===== src/rtl/reg_file_8x16.sv =====
// ---------------------------------------------------------------------------
// reg_file_8x16
//
// Eight-entry register file with one write port and two registered read
// ports. Every register r0..r7 is writable; none is hardwired. Each read port
// picks its register through a per-bit 8:1 mux steered by its raddr, and the
// selected words are captured into output flops so read data appears one
// edge after the request.
//
// Optional feature (compile-time macro REG_FILE_BYPASS_EN):
//   defined   - a write and a read of the same index in the same cycle
//               return the new wdata on the matching read port(s).
//   undefined - the same collision returns the old register contents; the
//               new value is seen from the next read onward.
//
// Ports:
//   clk      in   rising-edge clock
//   reset    in   asynchronous active-high reset (clears registers + outputs)
//   Enable   in   block enable; gates all writes and reads
//   we       in   write request
//   waddr    in   [2:0] write register index
//   wdata    in   [WIDTH-1:0] write data
//   re       in   read request for both read ports
//   raddr_a  in   [2:0] read index / mux select for port A
//   raddr_b  in   [2:0] read index / mux select for port B
//   rdata_a  out  [WIDTH-1:0] registered read data, port A
//   rdata_b  out  [WIDTH-1:0] registered read data, port B
//   rvalid   out  high for exactly the cycle after an accepted read
// ---------------------------------------------------------------------------
module reg_file_8x16 #(
    parameter int WIDTH = 16
) (
    input  logic             clk,
    input  logic             reset,
    input  logic             Enable,
    input  logic             we,
    input  logic [2:0]       waddr,
    input  logic [WIDTH-1:0] wdata,
    input  logic             re,
    input  logic [2:0]       raddr_a,
    input  logic [2:0]       raddr_b,
    output logic [WIDTH-1:0] rdata_a,
    output logic [WIDTH-1:0] rdata_b,
    output logic             rvalid
);

    localparam int NUM_REGS = 8;

    logic [WIDTH-1:0] regs_q [NUM_REGS];
    logic [WIDTH-1:0] regs_d [NUM_REGS];
    logic [WIDTH-1:0] rdata_a_q, rdata_a_d;
    logic [WIDTH-1:0] rdata_b_q, rdata_b_d;
    logic             rvalid_q, rvalid_d;

    logic             write_fire;
    logic             read_fire;
    logic [WIDTH-1:0] mux_a;
    logic [WIDTH-1:0] mux_b;
    logic [WIDTH-1:0] fwd_a;
    logic [WIDTH-1:0] fwd_b;

    assign write_fire = Enable & we;
    assign read_fire  = Enable & re;

    // Bit-slice read muxes: each output bit is an independent 8:1 mux whose
    // select is the port's raddr, so code 0 lands on r0 and code 7 on r7.
    always_comb begin
        mux_a = '0;
        mux_b = '0;
        for (int b = 0; b < WIDTH; b++) begin
            mux_a[b] = regs_q[raddr_a][b];
            mux_b[b] = regs_q[raddr_b][b];
        end
    end

    // Collision handling between the write port and each read port.
`ifdef REG_FILE_BYPASS_EN
    always_comb begin
        fwd_a = mux_a;
        fwd_b = mux_b;
        if (write_fire && (waddr == raddr_a)) begin
            fwd_a = wdata;
        end
        if (write_fire && (waddr == raddr_b)) begin
            fwd_b = wdata;
        end
    end
`else
    // Without bypass the read sees the register contents before this edge.
    always_comb begin
        fwd_a = mux_a;
        fwd_b = mux_b;
    end
`endif

    // Next-state logic: registers and read data hold unless the enabled
    // write/read request targets them.
    always_comb begin
        for (int i = 0; i < NUM_REGS; i++) begin
            regs_d[i] = regs_q[i];
        end
        rdata_a_d = rdata_a_q;
        rdata_b_d = rdata_b_q;
        rvalid_d  = read_fire;

        if (write_fire) begin
            regs_d[waddr] = wdata;
        end
        if (read_fire) begin
            rdata_a_d = fwd_a;
            rdata_b_d = fwd_b;
        end
    end

    // State flops; reset clears everything immediately, discarding any
    // operation that was set up for the coming edge.
    always_ff @(posedge clk or posedge reset) begin
        if (reset) begin
            for (int i = 0; i < NUM_REGS; i++) begin
                regs_q[i] <= '0;
            end
            rdata_a_q <= '0;
            rdata_b_q <= '0;
            rvalid_q  <= 1'b0;
        end else begin
            for (int i = 0; i < NUM_REGS; i++) begin
                regs_q[i] <= regs_d[i];
            end
            rdata_a_q <= rdata_a_d;
            rdata_b_q <= rdata_b_d;
            rvalid_q  <= rvalid_d;
        end
    end

    assign rdata_a = rdata_a_q;
    assign rdata_b = rdata_b_q;
    assign rvalid  = rvalid_q;

endmodule


===== config.mk =====
export PLATFORM = asap7
export DESIGN_NAME = reg_file_8x16
export DESIGN_NICKNAME = d
export VERILOG_FILES = /design/src/rtl/reg_file_8x16.sv
export SDC_FILE = /design/constraint.sdc
export NUM_CORES = 1
export LEC_CHECK = 0
export BUFFER_PORTS_ARGS = -buffer_cell BUFx2_ASAP7_75t_R
export CORE_MARGIN = 3
export CORE_UTILIZATION = 50
export CORNER = BC
export CTS_CLUSTER_DIAMETER = 5
export DETAILED_ROUTE_END_ITERATION = 12
export PLACE_DENSITY = 0.79
export REMOVE_ABC_BUFFERS = 1
export SLEW_MARGIN = 20
export SYNTH_ARGS = -nofsm -noshare
export SYNTH_HDL_FRONTEND = slang
export SYNTH_SLANG_ARGS = --single-unit

===== constraint.sdc =====
# times in ps, capacitances in fF
create_clock -name clk -period 790 [get_ports clk]
set_clock_uncertainty 10 [all_clocks]
set_input_delay 39.5 -clock clk [delete_from_list [all_inputs] [get_ports clk]]
set_output_delay 39.5 -clock clk [all_outputs]
set_load 2 [all_outputs]

# Yosys cells after proc, flatten, opt, wreduce, memory -nomap -nowiden

Cells that the tools add are included.

Register bits after elaboration: 161
Output and inout port bits: 33
Bits of input ports: 30

Reduce and logical (&&, ||, !) cells: 1
Muxes and demuxes: 9
Order comparisons: 4
Bitwise operators: 5

Operators with widths:

| operator                                                    | number |
|---|---|
| bitwise mux 128 bit                                         | 1 |
| binary-select mux 16 bit (select 3 bit)                     | 2 |
| 2-to-1 mux 16 bit                                           | 5 |
| demux 16 bit (select 3 bit)                                 | 1 |
| greater-or-equal comparator 4 bit (second input constant)   | 3 |
| inverter 3 -> 4 bit                                         | 3 |
| less-than comparator 4 x 1 -> 1 bit (second input constant) | 1 |
| AND 1 bit                                                   | 2 |
| logical AND 1 bit                                           | 1 |

# Logic depth before layout (Yosys ltp)

Gate-level depths: netlist (run 1).

Depth in word-level cells: 6
Depth in mapped cells: 6
Depth with buffers taken out: 4

# Least setup slack after synthesis (run 1)

OpenSTA, ideal clock, no wires.

Kind: input-to-reg
From: input waddr[1]
To: register regs_q[80] (netlist name)
Stages: 5
Arrival: 133.1 ps
Slack: 632.3 ps
Library setup time: 14.7 ps
Path through: INVx1 > OR4x2 > BUFx3 > NAND2x1 > OA21x2

Longest elaborated chain between the ends: 6

Ends and longest elaborated chain:

| what                                                                                                           | line | source |
|---|---|---|
| start: declaration                                                                                             | 37   | `input logic [2:0] waddr,` |
| inverter 3 -> 4 bit (not written as such) (*)                                                                  | 107  | `regs_d[waddr] = wdata;` |
| greater-or-equal comparator 4 bit (not written as such) or less-than comparator 4 x 1 -> 1 bit (tied branches) | 107  |  |
| logical AND 1 bit (not written as such)                                                                        | 107  |  |
| 2-to-1 mux 16 bit (not written as such)                                                                        | 107  |  |
| demux 16 bit (select 3 bit) (*)                                                                                | 107  |  |
| bitwise mux 128 bit (*)                                                                                        | 107  |  |
| end signal: indexed assignment                                                                                 | 127  | `regs_q[i] <= regs_d[i];` |
| end: declaration                                                                                               | 49   | `logic [WIDTH-1:0] regs_q [NUM_REGS];` |

Every way passes the cells marked *; elsewhere a longest branch is shown, timed or not.
A chain may end at the register's enable or synchronous reset.

# Final worst setup path (run 1)

From: input raddr_a[0]
To: register rdata_a_q[15] (netlist: rdata_a[15])

Longest elaborated chain between the ends: 4

Ends and longest elaborated chain:

| what                                      | line | source |
|---|---|---|
| start: declaration                        | 40   | `input logic [2:0] raddr_a,` |
| inverter 3 -> 4 bit (not written as such) | 71   | `mux_a[b] = regs_q[raddr_a][b];` |
| binary-select mux 16 bit (select 3 bit)   | 71   |  |
| 2-to-1 mux 16 bit (not written as such)   | 71   |  |
| 2-to-1 mux 16 bit                         | --   |  |
| end signal: assignment                    | 129  | `rdata_a_q <= rdata_a_d;` |
| end: declaration                          | 51   | `logic [WIDTH-1:0] rdata_a_q, rdata_a_d;` |

Every way passes these cells. The select of a mux whose other input is x is not followed.

==> metrics, run 1 <==
n_diodes=0; Critical Path, Cell by Cell=BUFx3 -> BUFx3 -> NAND2x1 -> OA211x2 -> AO21x1 -> OA31x2; initial core utilization=51.3%; M4 Routed Length=roughly 340 um; syn_area_per_cell=approximately 0.14 sq um; DIE WIDTH=22.6 um; M2 WL=1.10 mm; clock root buffer=BUFx4; Pwr Total=991 uW; final slew viol count=0; delay-heaviest family, CP=buffers and inverters; Max VDD drop=between 0.002 and 0.0025 V; DP HPWL=1.78 mm; Syn Inst Count=991; CTS tree=built; Crit path top cell by count=BUFx3; crit path max fanout=72; area grow syn2layout=12.9%; Layout Nets=~1200; Slew HR=36.3%; first-pass GRT wire length=4.55 mm; Inst Count DP=1270; Worst Hold Class=input pin to flip-flop; Setup TNS=0 ps; CP max stage delay=69 ps; register-to-register setup slack=~640 ps; Psw=between 300 and 400 uW; CTS clk-pin slew, worst paths=13 ps; worst hold slack=2.24 ps; Worst Tran Pin Value=around 200 ps; die height=~23 um; vias in the first global route=8681; I/O Buffers=62; Seq pwr share=a little over two fifths; Async S/R FF share, synth=100%; cts hold-fix bufs=27; slowest stage cell, crit path=BUFx3; Clock power frac=between 20% and 30%; total gr overflow=0; TritonRoute pass-1 iters=3; WP depth=6; Netlist cell types=18; Final Cycle Share=33.1%; Post-Route WL=approximately 2.9 mm; achievable clock frequency=3820 MHz; largest net degree at the start of global routing=134; Fin. Hold Viols=0; IO Count=63; final setup violation count=0; Post-synth top cells=NAND2x1, DFFASRHQNx1, AO21x1, OA21x2, INVx1; Synth area leader=DFFASRHQNx1; CP endpoint=rdata_a[15]; die area=510 sq um; Worst Path Buf+Inv=2; TritonCTS Sinks=161; status=finished, final reports clean; Worst Reg-to-Reg Cells=4; Critical Path Start Type=input pin; Finished Cell Area=155 sq um; Clock Latency Late Sink=67 ps; Fillers=1349; synth warn=1; post-detailed-route count of antenna-violating nets=0; worst setup path startpoint=raddr_a[0]; routed len/inst=2.18 um; post_cts resized=0; Cell Pwr Density=6390 nW/um^2; placed cell area=~150 sq um; Logic pwr share=28.9%; core area=268 sq um; Placer Congestion=0.533; Post-Syn Area=137 sq um; area share of the largest cell type after synthesis=44.4%; switching part of the total=32.3%; CTS HTree Levels=4; Leak=0.0773 uW; post-CTS setup buffers=0; M3 WL=1.42 mm; post-synthesis sequential area ratio=44.4%; DR vias/cell=7.16; total number of vias=9583; Internal Power=between 600 and 700 uW; Synth area leaders=DFFASRHQNx1, NAND2x1, OA21x2, AO21x1, OA211x2; ys flop type=DFFASRHQNx1; FP Rows=60; reg-to-reg endpoint=rdata_b[12]; crit path kind=input pin to flip-flop; Max Cap Viol=0; First DRT Iteration DRCs=215; share of cells above drive strength 1=30.7%; min Tclk post-route=around 260 ps; Non-Filler Instances=1339; RSZ-0062 raised after global routing=false; DRC violations left=0; crit end category=flip-flop; worst path required time=826 ps; most common cell in the netlist=NAND2x1; clock buffer depth=2; worst hold stages=3; CP arrival=298 ps; Num CTS Buffers=17; Yosys reg bits=161; overall routing resource usage=~6.9%; worst r2r src=regs_q[108]
-- registers in the layout, summed over array words and instances (netlist names) --
name	count
regs_q	128
rdata_a	16
rdata_b	16
rvalid	1
-- power groups by stage --
| stage | combinational [uW] | clock [uW] | sequential, uW |
|---|---|---|---|
| after global routing | 301 | 283 | 437 |
| after global placement | 276 | 0 | 439 |
| after detailed placement | 280 | 0 | 439 |
| final | 286 | 272 | 433 |
| after floorplan | 231 | 0 | 437 |
| after CTS | 284 | 273 | 434 |
-- cell families (layout without fill, tap and decap cells) --
logic type      Yosys count  after routing  synth area share [%]
compound gates          352            352                  28.2
simple gates            307            307                  19.8
buf+inv                 170            238                  7.61
flops                   161            161                  44.4
other cells               1            161                0.0318
-- worst min-delay path, cell delays in order --
cell and delay, ps:
BUFx2 11, BUFx2 19, OA21x2 18
-- placed cells by master (no fill, tap or decap) --
cell type	Yosys	routed
OR3x2	4	4
BUFx12	0	1
AO21x1	128	128
DFFASRHQNx1	161	161
INVx4	0	5
BUFx3	21	5
BUFx4	0	1
OA21x2	128	128
INVx1	103	102
AND2x2	4	4
INVx3	0	2
NAND3x1	1	1
NAND2x1	225	224
BUFx6f	8	1
OR4x2	4	4
BUFx16f	0	2
OA211x2	64	64
OA31x2	32	32
NAND2x2	1	2
INVx5	0	7
NOR2x1	68	68
TIEHIx1	1	161
BUFx2	34	96
BUFx10	0	16
-- layout make-up --
| class | instances | area, sq um | share of cell area (%) |
|---|---|---|---|
| clock buffers | 19 | 3.67 | 2.37 |
| clock inverters | 13 | 1.22 | 0.790 |
| inverters | 103 | 4.53 | 2.92 |
| multi-input cells | 659 | 65.9 | 42.5 |
| flip-flops and latches | 161 | 61.0 | 39.3 |
| well taps | 120 | 3.50 | 2.26 |
| tie cells | 161 | 7.04 | 4.54 |
| repair buffers | 103 | 8.15 | 5.25 |
-- how the worst min path moves through the flow --
| stage | startpoint | to | slack, ps |
|---|---|---|---|
| floorplan | wdata[0] | regs_q[112] | 34 |
| global placement | regs_q[117] | regs_q[117] | 38 |
| detailed placement | regs_q[121] | regs_q[121] | 38 |
| CTS | wdata[8] | regs_q[8] | 0.1 |
| global route | wdata[10] | regs_q[42] | 0.2 |
| finish | wdata[2] | regs_q[114] | 2 |
-- per-layer routing --
layer	track usage (%)	vias to the layer above	part of all wire [%]
M7	0	-	0
M6	0	0	0
M5	1.43	2	2.0
M4	1.80	52	12
M3	13.9	641	49
M2	16.3	5345	38
M1	-	3543	-
-- metrics by stage --
stage,util (%),setup slack [ps]
4_1_cts,57.5,556
2_1_floorplan,-,438
5_1_grt,57.9,534
6_report,57.9,528
3_5_place_dp,54.9,494
3_3_place_gp,54.9,498
Note: power is estimated with default switching activity, not from simulation.
==> run 2: changes to the inputs <==
- PLACE_DENSITY: 0.79 -> 0.81
- clock period: 790 -> 217 ps (I/O delays scaled with it)
==> metrics, run 2 (synthesized netlist as in run 1, its figures left out) <==
Max VDD drop=0.00830 V (+240%); Max Cap Viol=0 (unchanged); most frequent cells in the layout=NAND2x1, BUFx2, DFFASRHQNx1, TIEHIx1; worst path required time=196 ps (-630 ps); DRC violations left=0 (unchanged); post_cts resized=0 (unchanged); DP HPWL=1.98 mm (+11%); crit path max fanout=2 (-97%); Internal Power=2460 uW (+270%); CTS clk-pin slew, worst paths=15 ps (+2 ps); clock root buffer=BUFx4; CP arrival=139 ps (-159 ps); IO Count=63 (unchanged); CTS HTree Levels=4 (unchanged); Fin. Hold Viols=0 (unchanged); clock buffer depth=2 (unchanged); achievable clock frequency=6250 MHz; Num CTS Buffers=17 (unchanged); vias in the first global route=9021 (+3.9%); routed len/inst=2.15 um (-1.1%); Top reg by flops=regs_q; Worst Tran Pin Value=116 ps (-87.5 ps); Cell Pwr Density=22400 nW/um^2 (+250%); die area=510 sq um (unchanged); Layout Nets=1327 (+7.4%); Seq pwr share=42.9% (-0.8 points); post-detailed-route count of antenna-violating nets=0 (unchanged); slowest stage cell, crit path=DFFASRHQNx1; status=finished, final reports clean; CP max stage delay=50 ps (-20 ps); Leak=0.0852 uW (+10%); post-place setup slack=40.5 ps (-454 ps); Logic pwr share=29.9% (+1.0 points); first-pass GRT wire length=4.77 mm (+5.0%); Psw=1220 uW (+280%); FP Rows=60 (unchanged); total number of vias=10100 (+5.0%); Slew HR=63.6% (+27 points); Critical Path Start Type=flip-flop; Final Cycle Share=73.7%; Placer Congestion=0.554 (+3.8%); TritonCTS Sinks=161 (unchanged); largest net degree at the start of global routing=40 (-70%); RSZ-0062 raised after global routing=false; initial core utilization=51.3% (unchanged); final setup violation count=0 (unchanged); Worst Hold Class=input pin to flip-flop; First DRT Iteration DRCs=201 (-6.5%); core area=268 sq um (unchanged); Post-Route WL=3.08 mm (+5.6%); final slew viol count=0 (unchanged); DIE WIDTH=22.6 um (unchanged); crit end category=output port; Pwr Total=3680 uW (+270%); Largest register FFs=128 (unchanged); CTS tree=built; n_diodes=0 (unchanged); min Tclk post-route=around 160 ps; die height=22.6 um (unchanged); TritonRoute pass-1 iters=5 (+2); DR vias/cell=7.04 (-1.6%); Clock Latency Late Sink=64 ps (-3 ps); switching part of the total=33.1% (+0.81 points); total gr overflow=0 (unchanged); overall routing resource usage=7.23% (+0.37 points); share of cells above drive strength 1=35.5% (+4.8 points); final worst slack=57.1 ps (-471 ps); I/O Buffers=62 (unchanged); commonest non-fill, non-tap cell in the layout=NAND2x1; area grow syn2layout=19.5%; crit path kind=flip-flop to output port; Clock power frac=27.2% (-0.2 points); Fillers=1366 (+1.3%); Critical Path, Cell by Cell=INVx1 -> BUFx2
==> run 2: what timing repair did <==
action | in CTS | in global routing
setup buffers | 0 | 0
endpoints found under the setup margin | 0 | 0
endpoints found under the hold margin | 228 | 0
hold buffers | 100 | 0
==> run 2: per-stage QoR <==
stage	hold WS [ps]	instance area (sq um)	utilization [%]	setup TNS, ps	std cells
4_1_cts	0.829	164	61.3	0	1430
3_5_place_dp	23.1	151	56.4	0	1298
5_1_grt	0.426	164	61.3	0	1430
2_1_floorplan	5.73	138	-	-19218	1084
3_3_place_gp	23.5	151	56.4	0	1298
6_report	1.56	164	61.3	0	1430
==> run 2: per-layer routing <==
layer | global-route usage [%] | vias up | routed length [um]
M1 | - | 3725 | -
M2 | 16.1 | 5541 | 1030
M3 | 15.4 | 736 | 1590
M4 | 1.57 | 64 | 378
M5 | 1.90 | 0 | 87
M6 | 0 | 0 | 0
M7 | 0 | - | 0
==> run 2: worst paths after layout <==
kind	to	slack, ps	from	cells after the start
worst max-delay path	rdata_b[12]	57	rdata_b[12]	2
worst min-delay path	rdata_a[0]	2	raddr_a[0]	5
worst max register to register	rdata_b[11]	60	regs_q[11]	5
worst min register to register	regs_q[74]	38	regs_q[74]	2
max in group asynchronous	regs_q[117]	132	reset	7
min in group asynchronous	regs_q[10]	12	reset	7
==> run 2: area by class of cell <==
| class | instances | area, sq um | area share [%] |
|---|---|---|---|
| Tap cell | 120 | 3.50 | 2.13 |
| Tie cell | 161 | 7.04 | 4.29 |
| Clock inverter | 14 | 2.54 | 1.55 |
| Multi-Input combinational cell | 659 | 65.9 | 40.2 |
| Clock buffer | 18 | 3.44 | 2.10 |
| Inverter | 103 | 4.53 | 2.76 |
| Sequential cell | 161 | 61.0 | 37.2 |
| Timing Repair Buffer | 194 | 16.2 | 9.84 |
==> run 2: worst max-delay path: cells and delay by family (launching register included) <==
family                 cells  cell delay, ps
buffers and inverters      2              25
DFF                        1              50
==> run 2: power groups by stage <==
stage,logic (uW),clock network [uW],registers (uW)
2_1_floorplan,840,0,1590
3_3_place_gp,1020,0,1600
3_5_place_dp,1030,0,1600
4_1_cts,1100,1000,1580
5_1_grt,1150,1040,1600
6_report,1100,1000,1580
==> run 3: changes to the inputs <==
- PLACE_DENSITY: 0.81 -> 0.79
- clock period: 217 -> 156 ps (I/O delays scaled with it)
==> metrics, run 3 (synthesized netlist as in run 1, its figures left out) <==
die height=22.6 um (unchanged); worst path required time=138 ps (-58 ps); achievable clock frequency=6530 MHz; final setup violation count=0 (unchanged); Placer Congestion=0.553 (-0.13%); CTS tree=built; total number of vias=10300 (+2.5%); clock root buffer=BUFx4; Max Cap Viol=0 (unchanged); TritonCTS Sinks=161 (unchanged); Largest register FFs=128 (unchanged); CP arrival=135 ps (-4 ps); Setup TNS=0 ps (unchanged); largest net degree at the start of global routing=27 (-33%); Max VDD drop=0.0118 V (+42%); Finished Cell Area=169 sq um (+3.0%); Slew HR=74.2% (+11 points); share of cells above drive strength 1=38.4% (+2.9 points); crit path max fanout=2 (unchanged); Leak=0.0913 uW (+7.2%); Worst Tran Pin Value=82.7 ps (-33.8 ps); Worst Hold Class=input pin to flip-flop; n_diodes=0 (unchanged); Final Util=63.2% (+1.9 points); TritonRoute pass-1 iters=4 (-1); Top reg by flops=regs_q; Fillers=1354 (-0.88%); die area=510 sq um (unchanged); status=finished, final reports clean; crit path kind=flip-flop to output port; Layout Nets=1390 (+4.7%); DP HPWL=2.09 mm (+5.8%); I/O Buffers=62 (unchanged); routed len/inst=2.11 um (-1.7%); area grow syn2layout=23.1%; CTS HTree Levels=4 (unchanged); Critical Path Start Type=flip-flop; first-pass GRT wire length=4.83 mm (+1.1%); vias in the first global route=9188 (+1.9%); final slew viol count=0 (unchanged); CTS clk-pin slew, worst paths=12 ps (-2 ps); Clock Latency Late Sink=62 ps (about the same); Critical Path, Cell by Cell=INVx1 -> BUFx3; Fin. Hold Viols=0 (unchanged); Final Cycle Share=98.1%; Worst Path Buf+Inv=2 (unchanged); overall routing resource usage=7.39% (+0.15 points); FP Rows=60 (unchanged); initial core utilization=51.3% (unchanged); Pwr Total=5240 uW (+42%); Post-Route WL=3.16 mm (+2.5%); DRC violations left=0 (unchanged); commonest non-fill, non-tap cell in the layout=NAND2x1; clock buffer depth=2 (unchanged); crit end category=output port; CP max stage delay=47 ps (-2 ps); DIE WIDTH=22.6 um (unchanged); IO Count=63 (unchanged); DR vias/cell=6.91 (-1.8%); slowest stage cell, crit path=DFFASRHQNx1; RSZ-0062 raised after global routing=true; Num CTS Buffers=17 (unchanged); most frequent cells in the layout=NAND2x1, BUFx2, DFFASRHQNx1, TIEHIx1; delay-heaviest family, CP=flip-flops; core area=268 sq um (unchanged); post-detailed-route count of antenna-violating nets=0 (unchanged); total gr overflow=0 (unchanged); placed cell area=153 sq um (+1.7%); min Tclk post-route=153 ps; First DRT Iteration DRCs=161 (-20%); Cell Pwr Density=30900 nW/um^2 (+38%)
[run 3: cell count changes in the layout (fill, tap and decap cells not counted), sizes merged]
cell and delta:
BUF +69, CKINVDC -5, INV -2
[run 3: report_power, final]
group | total, uW | switching [uW] | leakage, uW | internal [uW]
clock network | 1400 | 603 | 0.00452 | 797
logic | 1640 | 694 | 0.0667 | 949
registers | 2190 | 317 | 0.0201 | 1880
[run 3: routing by layer]
metal / global-route usage (%) / part of all wire (%) / vias to the layer above / wire (um)
M6: 0 / 0 / 0 / 0
M5: 1.76 / 2.2 / 0 / 69
M1: - / - / 3850 / -
M4: 1.73 / 13 / 57 / 422
M2: 17.0 / 34 / 5693 / 1080
M3: 15.3 / 50 / 714 / 1580
M7: 0 / 0 / - / 0
[run 3: repair_timing]
item	CTS	global route
setup buffers	2	27
hold buffers	110	0
endpoints found under the hold margin	322	0
endpoints found under the setup margin	5	28
pin swaps	0	0
resized for setup	3	6
[run 3: worst register-to-register path, stage by stage, from the launching register on]
cell and delay [ps]:
DFFASRHQNx1 52, NAND2x1 15, OA211x2 20, AO21x1 13
OA31x2 20
[run 3: metrics by stage]
stage,instances,worst slack (ps),hold WS [ps]
final,1492,2.95,3.25
after global routing,1492,-1.86,2.22
after CTS,1465,0.0665,1.32
after detailed placement,1322,2.81,16.9
after global placement,1322,4.61,17.0
after floorplan,1084,-164,2.68
[run 3: cell type report]
| class | count | area [sq um] | area share [%] |
|---|---|---|---|
| flip-flops and latches | 161 | 61.0 | 36.1 |
| multi-input cells | 659 | 65.9 | 39.0 |
| clock buffers | 24 | 4.40 | 2.60 |
| clock inverters | 7 | 0.583 | 0.345 |
| well taps | 120 | 3.50 | 2.07 |
| repair buffers | 257 | 22.1 | 13.1 |
| inverters | 103 | 4.53 | 2.68 |
| tie cells | 161 | 7.04 | 4.16 |
[run 3: path summary, 6_finish.rpt]
path | to | slack [ps] | cells past startpoint | startpoint
max | rdata_b[1] | 3 | 2 | rdata_b[1]
min | rdata_a[2] | 3 | 6 | raddr_a[2]
max reg2reg | rdata_b[1] | 10 | 4 | regs_q[97]
min reg2reg | regs_q[47] | 38 | 2 | regs_q[47]
max in group asynchronous | regs_q[98] | 83 | 7 | reset
min in group asynchronous | regs_q[112] | 9 | 7 | reset
